==> config.mk <==
export PLATFORM = ihp-sg13g2
export DESIGN_NAME = data_memory_responder
export DESIGN_NICKNAME = d
export VERILOG_FILES = /design/src/rtl/data_memory_responder.sv
export SDC_FILE = /design/constraint.sdc
export NUM_CORES = 1
export LEC_CHECK = 0
export BUFFER_PORTS_ARGS = -buffer_cell sg13g2_buf_2
export CORE_MARGIN = 20
export CORE_UTILIZATION = 56
export DETAILED_ROUTE_END_ITERATION = 10
export MAX_ROUTING_LAYER = Metal4
export PLACE_DENSITY = 0.8
export SYNTH_ARGS = -nofsm -noshare
export SYNTH_HDL_FRONTEND = slang
export SYNTH_SLANG_ARGS = --single-unit
==> constraint.sdc <==
create_clock -name clk_i -period 1.4 [get_ports clk_i]
set_input_delay 0.07 -clock clk_i [delete_from_list [all_inputs] [get_ports clk_i]]
set_output_delay 0.07 -clock clk_i [all_outputs]
set_load 0.005 [all_outputs]
==> src/rtl/data_memory_responder.sv <==
// Responder end of the EX/MEM memory interface: single-port word array with a fixed,
// configurable access latency; stalls the pipeline until the presented access completes.
module data_memory_responder #(
    parameter int unsigned DEPTH_WORDS = 32,
    parameter int unsigned LATENCY     = 2
) (
    input  logic        clk_i,
    input  logic        rst_i,
    input  logic        MemRead_i,
    input  logic        MemWrite_i,
    input  logic [31:0] addr_i,
    input  logic [31:0] data_i,
    output logic [31:0] data_o,
    output logic        stall_o
);

    localparam int unsigned IdxW  = (DEPTH_WORDS > 1) ? $clog2(DEPTH_WORDS) : 1;
    localparam logic [3:0]  LatM1 = 4'(LATENCY - 1);

    typedef enum logic [1:0] {StIdle, StWait, StDone} state_e;

    state_e          state_q;
    logic [3:0]      cnt_q;
    logic            is_wr_q;
    logic [IdxW-1:0] idx_q;
    logic [31:0]     wdata_q;
    logic [31:0]     rdata_q;
    logic [31:0]     mem_q [DEPTH_WORDS];

    logic            req;
    logic [IdxW-1:0] idx;
    logic            commit;
    logic            unused_addr;

    assign req     = MemRead_i | MemWrite_i;
    assign idx     = addr_i[IdxW+1:2];
    assign stall_o = req & (state_q != StDone);
    assign data_o  = rdata_q;
    // A write lands on the edge leaving DONE unless that edge is a reset.
    assign commit  = rst_i & (state_q == StDone) & is_wr_q;

    // Byte offset and bits above the array span are ignored by design.
    assign unused_addr = ^{addr_i[31:IdxW+2], addr_i[1:0]};

    always_ff @(posedge clk_i) begin
        if (!rst_i) begin
            state_q <= StIdle;
            cnt_q   <= 4'd0;
            is_wr_q <= 1'b0;
            idx_q   <= '0;
            wdata_q <= 32'd0;
            rdata_q <= 32'd0;
        end else begin
            case (state_q)
                StIdle: begin
                    if (req) begin
                        is_wr_q <= MemWrite_i;
                        idx_q   <= idx;
                        wdata_q <= data_i;
                        cnt_q   <= LatM1;
                        if (LATENCY == 1) begin
                            state_q <= StDone;
                            if (!MemWrite_i) begin
                                rdata_q <= mem_q[idx];
                            end
                        end else begin
                            state_q <= StWait;
                        end
                    end
                end
                StWait: begin
                    if (!req) begin
                        state_q <= StIdle;
                    end else begin
                        cnt_q <= cnt_q - 4'd1;
                        if (cnt_q == 4'd1) begin
                            state_q <= StDone;
                            if (!is_wr_q) begin
                                rdata_q <= mem_q[idx_q];
                            end
                        end
                    end
                end
                StDone: begin
                    state_q <= StIdle;
                end
                default: begin
                    state_q <= StIdle;
                end
            endcase
        end
    end

    // Array contents survive reset.
    always_ff @(posedge clk_i) begin
        if (commit) begin
            mem_q[idx_q] <= wdata_q;
        end
    end

endmodule

==> ihp-sg13g2_excerpts/config.mk <==
# Some lines of ihp-sg13g2/config.mk
# The design's config.mk overrides what is set with ?=.
export DONT_USE_CELLS += \
sg13g2_lgcp_1 \
sg13g2_sighold \
sg13g2_slgcp_1 \
sg13g2_dfrbp_2
export IO_PLACER_V ?= Metal2
export IO_PLACER_H ?= Metal3
export MIN_ROUTING_LAYER    ?= Metal2
export MAX_ROUTING_LAYER    ?= Metal5
==> ihp-sg13g2_excerpts/tech.lef <==
# Some lines of ihp-sg13g2/lef/sg13g2_tech.lef
LAYER Metal1
  TYPE ROUTING ;
  DIRECTION HORIZONTAL ;
  PITCH 0.42 ;
  WIDTH 0.16 ;
END Metal1
LAYER Metal2
  TYPE ROUTING ;
  DIRECTION VERTICAL ;
  PITCH 0.48 ;
  WIDTH 0.20 ;
END Metal2
LAYER Metal3
  TYPE ROUTING ;
  DIRECTION HORIZONTAL ;
  PITCH 0.42 ;
  WIDTH 0.20 ;
END Metal3
LAYER Metal4
  TYPE ROUTING ;
  DIRECTION VERTICAL ;
  PITCH 0.48 ;
  WIDTH 0.20 ;
END Metal4
LAYER Metal5
  TYPE ROUTING ;
  DIRECTION HORIZONTAL ;
  PITCH 0.42 ;
  WIDTH 0.20 ;
END Metal5
# Some lines of ihp-sg13g2/lef/sg13g2_stdcell.lef
SITE CoreSite
  CLASS CORE ;
  SIZE 0.48 BY 3.78 ;
END CoreSite
==> ihp-sg13g2_excerpts/setRC.tcl <==
# Some lines of ihp-sg13g2/setRC.tcl
# Resistance in kohm and capacitance in pF, per um of wire. Final timing uses extracted values instead.
set_layer_rc -layer Metal2 -resistance 2.53519E-03 -capacitance 1.69121E-04
set_layer_rc -layer Metal3 -resistance 1.54329E-03 -capacitance 1.82832E-04
set_layer_rc -layer Metal4 -resistance 6.31424E-04 -capacitance 1.66454E-04
set_layer_rc -layer Metal5 -resistance 6.84051E-04 -capacitance 8.57431E-05
set_wire_rc -signal -resistance 2.07259E-03 -capacitance 1.73072E-04
set_wire_rc -clock -resistance 2.48603E-03 -capacitance 1.44812E-04
==> ihp-sg13g2_excerpts/cells.lib <==
/* Excerpt of the cell library that the flow read, with its values unchanged. It holds, for a
   selection of cell families, the type with the most total area after synthesis of run 1. It also
   covers part of the worst setup path after layout of run 1. Delay tables are given for some arcs
   of that path, cut to the rows and columns near its slews and loads. Other cells, attributes and
   tables are omitted. */
/* ihp-sg13g2/lib/sg13g2_stdcell_typ_1p20V_25C.lib */
library (sg13g2_stdcell_typ_1p20V_25C) {
  delay_model : table_lookup;
  capacitive_load_unit (1,pf);
  leakage_power_unit : "1pW";
  time_unit : "1ns";
  voltage_unit : "1V";
  input_threshold_pct_fall : 50;
  input_threshold_pct_rise : 50;
  nom_temperature : 25;
  nom_voltage : 1.2;
  output_threshold_pct_fall : 50;
  output_threshold_pct_rise : 50;
  slew_lower_threshold_pct_fall : 20;
  slew_lower_threshold_pct_rise : 20;
  slew_upper_threshold_pct_fall : 80;
  slew_upper_threshold_pct_rise : 80;
  operating_conditions (sg13g2_stdcell_typ_1p20V_25C) {
    process : 1;
    temperature : 25;
    voltage : 1.2;
  }
  lu_table_template (TIMING_DELAY_7x7ds1) {
    variable_1 : input_net_transition;
    variable_2 : total_output_net_capacitance;
  }
  cell (sg13g2_a21oi_2) {
    area : 14.5152;
    pin (Y) {
      direction : "output";
      function : "!((A1*A2)+B1)";
      timing () {
        related_pin : "A2";
        timing_sense : negative_unate;
        timing_type : combinational;
        cell_fall (TIMING_DELAY_7x7ds1) {
          index_1 ("0.0186, 0.0966");
          index_2 ("0.001, 0.0468, 0.078");
          values ( \
            "0.0407251, 0.137925, 0.202065", \
            "0.0687005, 0.175312, 0.239961" \
          );
        }
      }
    }
    pin (A1) {
      direction : "input";
      capacitance : 0.00581304;
    }
    pin (A2) {
      direction : "input";
      capacitance : 0.00608028;
    }
    pin (B1) {
      direction : "input";
      capacitance : 0.00564011;
    }
  }
  cell (sg13g2_buf_2) {
    area : 9.072;
    pin (X) {
      direction : "output";
      function : "A";
      timing () {
        related_pin : "A";
        timing_sense : positive_unate;
        timing_type : combinational;
        cell_rise (TIMING_DELAY_7x7ds1) {
          index_1 ("0.174, 0.3294");
          index_2 ("0.001, 0.0468");
          values ( \
            "0.117733, 0.190429", \
            "0.152792, 0.229717" \
          );
        }
      }
    }
    pin (A) {
      direction : "input";
      capacitance : 0.00261926;
    }
  }
  cell (sg13g2_buf_4) {
    area : 14.5152;
    cell_leakage_power : 337.354;
    pin (X) {
      direction : "output";
      function : "A";
    }
    pin (A) {
      direction : "input";
      capacitance : 0.00370215;
    }
  }
  cell (sg13g2_dfrbpq_1) {
    area : 48.9888;
    cell_leakage_power : 510.516;
    pin (Q) {
      direction : "output";
      function : "IQ";
    }
    pin (CLK) {
      direction : "input";
      capacitance : 0.00276968;
    }
    pin (D) {
      direction : "input";
      capacitance : 0.00141962;
    }
    pin (RESET_B) {
      direction : "input";
      capacitance : 0.00508666;
    }
    ff (IQ,IQN) {
      clear : "RESET_B'";
      clocked_on : "CLK";
      next_state : "D";
    }
  }
  cell (sg13g2_mux2_1) {
    area : 18.144;
    cell_leakage_power : 246.339;
    pin (X) {
      direction : "output";
      function : "(!S*A0)+(S*A1)";
    }
    pin (A0) {
      direction : "input";
      capacitance : 0.00278055;
    }
    pin (A1) {
      direction : "input";
      capacitance : 0.00288461;
    }
    pin (S) {
      direction : "input";
      capacitance : 0.00505031;
    }
  }
  cell (sg13g2_nand2_2) {
    area : 10.8864;
    pin (Y) {
      direction : "output";
      function : "!(A*B)";
      timing () {
        related_pin : "B";
        timing_sense : negative_unate;
        timing_type : combinational;
        cell_fall (TIMING_DELAY_7x7ds1) {
          index_1 ("0.0186, 0.0966, 0.174");
          index_2 ("0.001, 0.0468");
          values ( \
            "0.0335398, 0.133185", \
            "0.0573555, 0.170153", \
            "0.0707263, 0.201703" \
          );
        }
      }
    }
    pin (A) {
      direction : "input";
      capacitance : 0.00559162;
    }
    pin (B) {
      direction : "input";
      capacitance : 0.00571313;
    }
  }
  cell (sg13g2_nand3_1) {
    area : 9.072;
    cell_leakage_power : 87.1848;
    pin (Y) {
      direction : "output";
      function : "!(A*B*C)";
    }
    pin (A) {
      direction : "input";
      capacitance : 0.00287977;
    }
    pin (B) {
      direction : "input";
      capacitance : 0.00300949;
    }
    pin (C) {
      direction : "input";
      capacitance : 0.00297917;
    }
  }
  cell (sg13g2_nor4_2) {
    area : 21.7728;
    pin (Y) {
      direction : "output";
      function : "!(A+B+C+D)";
      timing () {
        related_pin : "C";
        timing_sense : negative_unate;
        timing_type : combinational;
        cell_rise (TIMING_DELAY_7x7ds1) {
          index_1 ("0.174, 0.3294");
          index_2 ("0.001, 0.0468");
          values ( \
            "0.13108, 0.416917", \
            "0.153907, 0.466131" \
          );
        }
      }
    }
    pin (A) {
      direction : "input";
      capacitance : 0.00575888;
    }
    pin (B) {
      direction : "input";
      capacitance : 0.00571716;
    }
    pin (C) {
      direction : "input";
      capacitance : 0.00567206;
    }
    pin (D) {
      direction : "input";
      capacitance : 0.00553397;
    }
  }
  cell (sg13g2_o21ai_1) {
    area : 9.072;
    cell_leakage_power : 126.64;
    pin (Y) {
      direction : "output";
      function : "!((A1+A2)*B1)";
    }
    pin (A1) {
      direction : "input";
      capacitance : 0.00337155;
    }
    pin (A2) {
      direction : "input";
      capacitance : 0.0033406;
    }
    pin (B1) {
      direction : "input";
      capacitance : 0.00320963;
    }
  }
}
The excerpt's cells in the synthesized netlist of run 1
Instances and area: dfrbpq_1 (number 1100, area of all instances 53887.7 um^2); mux2_1 (number 1325, area of all instances 24040.8 um^2); nand3_1 (number 232, area of all instances 2104.7 um^2); buf_4 (number 95, area of all instances 1378.9 um^2); buf_2 (number 126, area of all instances 1143.1 um^2); o21ai_1 (number 83, area of all instances 753.0 um^2); nor4_2 (number 1, area of all instances 21.8 um^2); types not in the excerpt (25) (number 819, area of all instances 11159.6 um^2); total (number 3781, area of all instances 94489.5 um^2).

Cell delays on the worst setup path of the routed design of run 1
With extracted wires. A load is pins plus wire; the timer also models wire resistance, so a delay can differ from the table's value at that load.

Kind: reg2reg. Launch clock arrival: 0.4055 ns.

Arc by arc: dfrbpq_2 (arc CLK to Q, edge in and out rise to rise, input wire delay 0.0000 ns, slew at the input 0.0262 ns, fanout 2, load 0.0130 pF, arc delay 0.1899 ns); buf_1 (arc A to X, edge in and out rise to rise, input wire delay 0.0001 ns, slew at the input 0.0400 ns, fanout 2, load 0.0180 pF, arc delay 0.1085 ns); buf_8 (arc A to X, edge in and out rise to rise, input wire delay 0.0004 ns, slew at the input 0.0810 ns, fanout 2, load 0.0190 pF, arc delay 0.0932 ns); nand2_2 (arc B to Y, edge in and out rise to fall, input wire delay 0.0005 ns, slew at the input 0.0256 ns, fanout 2, load 0.0137 pF, arc delay 0.0637 ns); nor4_2 (arc D to Y, edge in and out fall to rise, input wire delay 0.0000 ns, slew at the input 0.0588 ns, fanout 2, load 0.0131 pF, arc delay 0.1481 ns); buf_8 (arc A to X, edge in and out rise to rise, input wire delay 0.0001 ns, slew at the input 0.1682 ns, fanout 7, load 0.0930 pF, arc delay 0.1512 ns); buf_1 (arc A to X, edge in and out rise to rise, input wire delay 0.0052 ns, slew at the input 0.0632 ns, fanout 2, load 0.0170 pF, arc delay 0.1159 ns); buf_1 (arc A to X, edge in and out rise to rise, input wire delay 0.0002 ns, slew at the input 0.0775 ns, fanout 1, load 0.0105 pF, arc delay 0.1028 ns); nand4_1 (arc A to Y, edge in and out rise to fall, input wire delay 0.0002 ns, slew at the input 0.0524 ns, fanout 1, load 0.0174 pF, arc delay 0.2013 ns); nor4_2 (arc C to Y, edge in and out fall to rise, input wire delay 0.0004 ns, slew at the input 0.2180 ns, fanout 1, load 0.0138 pF, arc delay 0.2196 ns); buf_2 (arc A to X, edge in and out rise to rise, input wire delay 0.0003 ns, slew at the input 0.1970 ns, fanout 1, load 0.0242 pF, arc delay 0.1597 ns); a21oi_2 (arc A2 to Y, edge in and out rise to fall, input wire delay 0.0010 ns, slew at the input 0.0638 ns, fanout 1, load 0.0046 pF, arc delay 0.0651 ns).

Arrival time: 2.0329 ns. Required time: 1.6840 ns. Path slack: -0.3489 ns.

==> results of run 1 <==
==> worst reg2reg max path, stage delays in order (launching register included) <==
cell	delay, ns
dfrbpq_2	0.19
buf_1	0.11
buf_8	0.09
nand2_2	0.06
nor4_2	0.15
buf_8	0.15
buf_1	0.12
buf_1	0.10
nand4_1	0.20
nor4_2	0.22
buf_2	0.16
a21oi_2	0.07
==> power by group <==
part | internal (W) | switching [W] | total (W)
logic | 0.00215 | 0.00249 | 0.00465
clock network | 0.0205 | 0.0105 | 0.0309
registers | 0.0428 | 0.000198 | 0.0430
total | 0.0654 | 0.0131 | 0.0786
==> cells by family after synthesis <==
| logic type | share of synthesized area, % |
|---|---|
| AO/OA/AOI/OAI | 1.94 |
| buffers and inverters | 5.43 |
| flip-flops | 57.0 |
| AND/OR/NAND/NOR | 5.80 |
| other | 0.00768 |
| multiplexers | 29.8 |
==> placed cells by master (no fill, tap or decap), types with 10 or more instances in the layout <==
| master | instances |
|---|---|
| mux2_1 | 1325 |
| tiehi | 1100 |
| dfrbpq_1 | 1093 |
| buf_16 | 407 |
| buf_1 | 381 |
| nand3_1 | 232 |
| buf_8 | 188 |
| buf_2 | 171 |
| mux4_1 | 108 |
| o21ai_1 | 83 |
| nand2_1 | 81 |
| a21oi_1 | 71 |
| nand4_1 | 71 |
| buf_4 | 60 |
| dlygate4sd3_1 | 39 |
| and2_1 | 36 |
| nor2_1 | 36 |
| nor4_2 | 31 |
| nand2_2 | 23 |
| a22oi_1 | 21 |
| nand2b_1 | 16 |
| nor2b_2 | 13 |
| or2_1 | 12 |
| nor2_2 | 11 |
| nor4_1 | 10 |
| a21oi_2 | 10 |
==> sequential cells by signal, summed over array words and instances, names as in the netlist <==
register,count
idx_q,5
data_o,32
state_q,2
mem_q,1024
cnt_q,4
is_wr_q,1
wdata_q,32
==> through the flow <==
step / utilization (%) / hold WS [ns] / power (W)
6_report: 76.3 / 0.129 / 0.0786
5_1_grt: 76.3 / 0.0655 / 0.0797
4_1_cts: 74.2 / 0.0214 / 0.0774
3_5_place_dp: 66.0 / 0.245 / 0.0470
3_3_place_gp: 65.9 / 0.239 / 0.0469
2_1_floorplan: - / 0.174 / 0.0454
==> how the worst max path moves through the flow <==
stage	start	to	slack (ns)
3_3_place_gp	idx_q[1]	data_o[19]	-0.37
4_1_cts	state_q[1]	mem_q[3][28]	-0.16
5_1_grt	idx_q[1]	data_o[13]	-0.39
2_1_floorplan	idx_q[1]	data_o[16]	0.09
3_5_place_dp	idx_q[1]	data_o[19]	-0.41
6_report	state_q[0]	data_o[12]	-0.35
==> what timing repair did <==
action | CTS | global route
setup endpoints to repair | 996 | 1071
hold endpoints to repair | 41 | 0
gates resized for setup | 327 | 261
pin swaps | 86 | 82
setup buffers | 60 | 73
hold buffers | 39 | 0
==> per-layer routing <==
layer / routed length [microns] / share of wire (%) / GRT usage, %
Metal2: 128000 / 50 / 34.7
Metal3: 104000 / 40 / 21.8
Metal4: 24900 / 9.7 / 1.91
Metal5: 0 / 0 / -
==> area by class of cell <==
class / count / area [sq um] / share of cell area [%]
Sequential cell: 1100 / 53900 / 42.5
Multi-Input combinational cell: 2231 / 36100 / 28.5
Timing Repair Buffer: 1049 / 19800 / 15.6
Clock buffer: 197 / 8940 / 7.05
Tie cell: 1100 / 7980 / 6.30
Inverter: 5 / 30.8 / 0.0243
Clock inverter: 1 / 10.9 / 0.00859
==> impl_metrics.env, run 1 <==
export IMPL_syn_instance_count=3781
export IMPL_clock_root_buffer="buf_16"
export IMPL_portBuffers=73
export IMPL_initial_core_util_pct=56.9
export IMPL_dp_hpwl_mm=158
export IMPL_hold_class="in -> reg"
export IMPL_fillCellCount=5234
export IMPL_hp_start="rst_i"
export IMPL_ys_flop_type="dfrbpq_1"
export IMPL_grt_max_degree=17
export IMPL_place_inst=5332
export IMPL_holdPathStages=3
export IMPL_synth_commonest_cells="1325 x mux2_1, 1100 x dfrbpq_1, 232 x nand3_1, 168 x buf_1, 126 x buf_2"
export IMPL_final_nets=5742
export IMPL_place_ws_ns=-0.414
export IMPL_cts_tree="built"
export IMPL_crit_buf_inv=6
export IMPL_initialDrtViolationCount=3752
export IMPL_yosys_area_top_type_share_pct=57.0
export IMPL_hold_end="state_q[1]"
export IMPL_gp_congestion=0.593
export IMPL_tightest_slew_ns=0.392
export IMPL_die_w_microns=451
export IMPL_fmaxAchievable_ghz=0.572
export IMPL_grt_pass1_wl_mm=327
export IMPL_setup_tns_ns=-201.73
export IMPL_worst_r2r_endpoint="data_o[12]"
export IMPL_rrSetupSlack_ns=-0.35
export IMPL_place_area_sq_um=109000
export IMPL_max_cap_viol_count=0
export IMPL_cts_htree_levels=5
export IMPL_vias=39600
export IMPL_rsz0062_at_grt="yes"
export IMPL_layout_setup_ws_ns=-0.349
export IMPL_yosysSeqAreaShare_pct=57.0
export IMPL_final_antenna_net_count=0
export IMPL_io_pins=101
export IMPL_fin_crit_sh_pct=125
export IMPL_failed_checks="fanout limit, setup timing"
export IMPL_avgSynthCellArea_sq_um=25.0
export IMPL_fin_cells=5683
export IMPL_rows=107
export IMPL_die_area_sq_um=203000
export IMPL_timing_rr_start="state_q[0]"
export IMPL_critical_path_max_stage_delay_ns=0.22
export IMPL_drv_fanout=1
export IMPL_chipHeight_microns=451
export IMPL_clkSinkCount=1100
export IMPL_clk_latency_ns=0.42
export IMPL_max_vdd_ir_drop_mv=7.77
export IMPL_cp_cell_sequence="buf_1, buf_8, nand2_2, nor4_2, buf_8, buf_1, buf_1, nand4_1, nor4_2, buf_2, a21oi_2"
export IMPL_routed_wl_mm=257
export IMPL_wl_per_cell_microns=45.3
export IMPL_cts_path_max_buffers=4
export IMPL_fin_crit_ns=1.75
export IMPL_crit_slowest_cell="nor4_2"
export IMPL_n_antenna_cell=0
export IMPL_endpoint_kind="flip-flop"
export IMPL_crit_type="reg -> reg"
export IMPL_design_area_sq_um=127000
export IMPL_clk_pin_slew_worst_paths_ns=0.03
export IMPL_yosysMostFrequentCell="mux2_1"
export IMPL_ys_types=32
export IMPL_arrival_ns=2.03
export IMPL_antenna_found_initial=0
export IMPL_reg2regPathDepth=11
export IMPL_critPathLaunchType="flip-flop"
export IMPL_firstDrtPassIters=5
export IMPL_synth_area_leaders="dfrbpq_1 57%, mux2_1 25%, mux4_1 4.4%, nand3_1 2.2%, buf_4 1.5%"
export IMPL_path_depth=11
export IMPL_setup_violations_final=1075
export IMPL_grt_usage_pct=19.6
export IMPL_p_per_area_nw_per_um2=620
export IMPL_syn_area_sq_um=94500
export IMPL_yosysTopAreaCell="dfrbpq_1"
export IMPL_drive_above_1_share_pct=16.5
export IMPL_slew_headroom_pct=84.4
export IMPL_core_area_sq_um=166000
export IMPL_first_global_vias=37900
export IMPL_synth_seq_cells=1100
export IMPL_numCtsBuffers=187
export IMPL_finalHoldViolCount=0
export IMPL_critPathTopFamily="buffers and inverters"
export IMPL_crit_top_cell="buf_1"
export IMPL_areaGrowthSynthToFinish_pct=34.1
export IMPL_grt_ovfl_total=0
export IMPL_nWellTaps=0
export IMPL_required_ns=1.68
export IMPL_via_per_inst=6.96
export IMPL_status="finished, violations left"
export IMPL_crit_fanout=7
export IMPL_leakage_nw=3850
export IMPL_skew_ns=0.0197
export IMPL_report_final_slew_viol_count=0
export IMPL_drc=0
export IMPL_ys_warn_count=1
(Power assumes the default switching activity.)
==> run 2, diff against run 1 <==
==> constraint.sdc (replaced) <==
create_clock -name clk_i -period 1.4 [get_ports clk_i]
set_input_delay 0.28 -clock clk_i [delete_from_list [all_inputs] [get_ports clk_i]]
set_output_delay 0.28 -clock clk_i [all_outputs]
set_load 0.005 [all_outputs]
==> run 2 against run 1 <==
Against the previous run:
- the run still ends with fanout limit, setup timing unresolved
- via count down 1.1%
- worst setup slack worse by 0.075 ns
- power down 0.51%
- clock-buffer cell count unchanged
- combinational power down 5.2%
- critical path type unchanged
- global-route usage down 0.18 points
- clock power about the same
- die area unchanged
- critical endpoint is now mem_q[1][3]
- maximum frequency down 4.1%
- first-iteration DRC count down 4.2%
==> impl_metrics.env, run 2 (same netlist as run 1, synthesis figures left out) <==
export IMPL_drive_above_1_share_pct=16.3
export IMPL_fmaxAchievable_ghz=0.548
export IMPL_drv_fanout=1
export IMPL_place_ws_ns=-0.420
export IMPL_clkSinkCount=1100
export IMPL_failed_checks="fanout limit, setup timing"
export IMPL_largest_register_ffs=1024
export IMPL_skew_ns=0.0223
export IMPL_cts_htree_levels=5
export IMPL_max_cap_viol_count=0
export IMPL_grt_max_degree=17
export IMPL_areaGrowthSynthToFinish_pct=33.0
export IMPL_wl_metal4_mm=23.4
export IMPL_critPathLaunchType="flip-flop"
export IMPL_die_w_microns=451
export IMPL_cp_cell_sequence="nor2b_2, nand4_1, buf_4, buf_1, nor2_2, buf_2, nand2_2, buf_8, buf_16, mux2_1"
export IMPL_fin_crit_sh_pct=130
export IMPL_endpoint_kind="flip-flop"
export IMPL_nWellTaps=0
export IMPL_fillCellCount=5431
export IMPL_leakage_nw=3850
export IMPL_crit_fanout=8
export IMPL_crit_slowest_cell="nand4_1"
export IMPL_critical_path_max_stage_delay_ns=0.23
export IMPL_core_area_sq_um=166000
export IMPL_initialDrtViolationCount=3593
export IMPL_numCtsBuffers=187
export IMPL_hold_class="in -> reg"
export IMPL_wl_per_cell_microns=43.8
export IMPL_vias=39100
export IMPL_fin_cells=5712
export IMPL_via_per_inst=6.85
export IMPL_arrival_ns=2.10
export IMPL_finalHoldViolCount=0
export IMPL_layout_setup_ws_ns=-0.423
export IMPL_final_nets=5771
export IMPL_io_pins=101
export IMPL_crit_buf_inv=5
export IMPL_critPathTopFamily="simple AND/OR/NAND/NOR gates"
export IMPL_clk_latency_ns=0.43
export IMPL_die_area_sq_um=203000
export IMPL_fin_crit_ns=1.82
export IMPL_drc=0
export IMPL_antenna_found_initial=0
export IMPL_rows=107
export IMPL_p_per_area_nw_per_um2=622
export IMPL_place_area_sq_um=111000
export IMPL_firstDrtPassIters=5
export IMPL_clock_root_buffer="buf_16"
export IMPL_routed_wl_mm=250
export IMPL_chipHeight_microns=451
export IMPL_tightest_slew_ns=0.402
export IMPL_portBuffers=73
export IMPL_design_area_sq_um=126000
export IMPL_gp_congestion=0.602
export IMPL_crit_type="reg -> reg"
export IMPL_cts_tree="built"
export IMPL_report_final_slew_viol_count=0
export IMPL_setup_tns_ns=-271.59
export IMPL_grt_ovfl_total=0
export IMPL_place_inst=5390
export IMPL_layout_commonest_cell="mux2_1"
export IMPL_rsz0062_at_grt="yes"
export IMPL_clk_pin_slew_worst_paths_ns=0.03
export IMPL_required_ns=1.68
export IMPL_grt_usage_pct=19.5
export IMPL_setup_violations_final=1060
export IMPL_cts_path_max_buffers=4
export IMPL_final_antenna_net_count=0
export IMPL_max_vdd_ir_drop_mv=33.4
export IMPL_dp_hpwl_mm=159
export IMPL_first_global_vias=37700
export IMPL_grt_pass1_wl_mm=325
export IMPL_layout_common_cells="1325 x mux2_1, 1100 x tiehi, 1095 x dfrbpq_1, 391 x buf_1, 371 x buf_16"
export IMPL_regMostFlops="mem_q"
export IMPL_metal2Wirelength_mm=125
export IMPL_initial_core_util_pct=56.9
export IMPL_status="finished, violations left"
export IMPL_dr_wl_metal3_mm=102
export IMPL_slew_headroom_pct=83.9
export IMPL_n_antenna_cell=0
run 2: timing repair:
item,in CTS,in global routing
hold endpoints to repair,32,0
endpoints found under the setup margin,1046,1057
gates resized for setup,288,149
setup buffers,56,45
hold buffers,32,0
pin swaps,45,25
run 2: cell type report:
cell class                 count  area [sq um]  share of cell area (%)
sequential                  1100         53900                    42.9
multi-input combinational   2231         35900                    28.5
clock buffer                 197          8940                    7.11
timing repair buffer        1078         19000                    15.1
inverter                       5          29.0                  0.0231
clock inverter                 1          10.9                 0.00866
tie                         1100          7980                    6.35
run 2: metrics by stage:
| step | hold WS [ns] | power (W) | util (%) |
|---|---|---|---|
| 2_1_floorplan | 0.292 | 0.0454 | - |
| 6_report | 0.0603 | 0.0782 | 75.7 |
| 5_1_grt | -0.0362 | 0.0793 | 75.7 |
| 3_5_place_dp | 0.294 | 0.0471 | 66.7 |
| 4_1_cts | 0.00901 | 0.0773 | 74.6 |
| 3_3_place_gp | 0.294 | 0.0470 | 66.7 |
run 2: worst paths after layout:
path / startpoint / end / slack (ns) / depth (start not counted)
worst min-delay path: data_i[23] / wdata_q[23] / 0.06 / 3
worst max-delay path: state_q[1] / mem_q[1][3] / -0.42 / 10
worst min register to register: mem_q[21][31] / mem_q[21][31] / 0.31 / 1
worst max register to register: state_q[1] / mem_q[1][3] / -0.42 / 10
run 2: worst min-delay path: stages:
cell and delay, ns:
buf_2 0.06, nand2_1 0.04, a21oi_1 0.06
run 2: metal layers:
| metal | share of wire [%] | track usage [%] | up-vias |
|---|---|---|---|
| Metal1 | - | - | 17400 |
| Metal2 | 50 | 34.9 | 19200 |
| Metal3 | 41 | 21.6 | 2554 |
| Metal4 | 9.3 | 1.45 | 0 |
| Metal5 | 0 | - | - |
run 2: where the power goes:
part	total, W	switching [W]	internal, W
clock network	0.0308	0.0103	0.0205
registers	0.0430	0.000172	0.0428
logic	0.00441	0.00245	0.00196
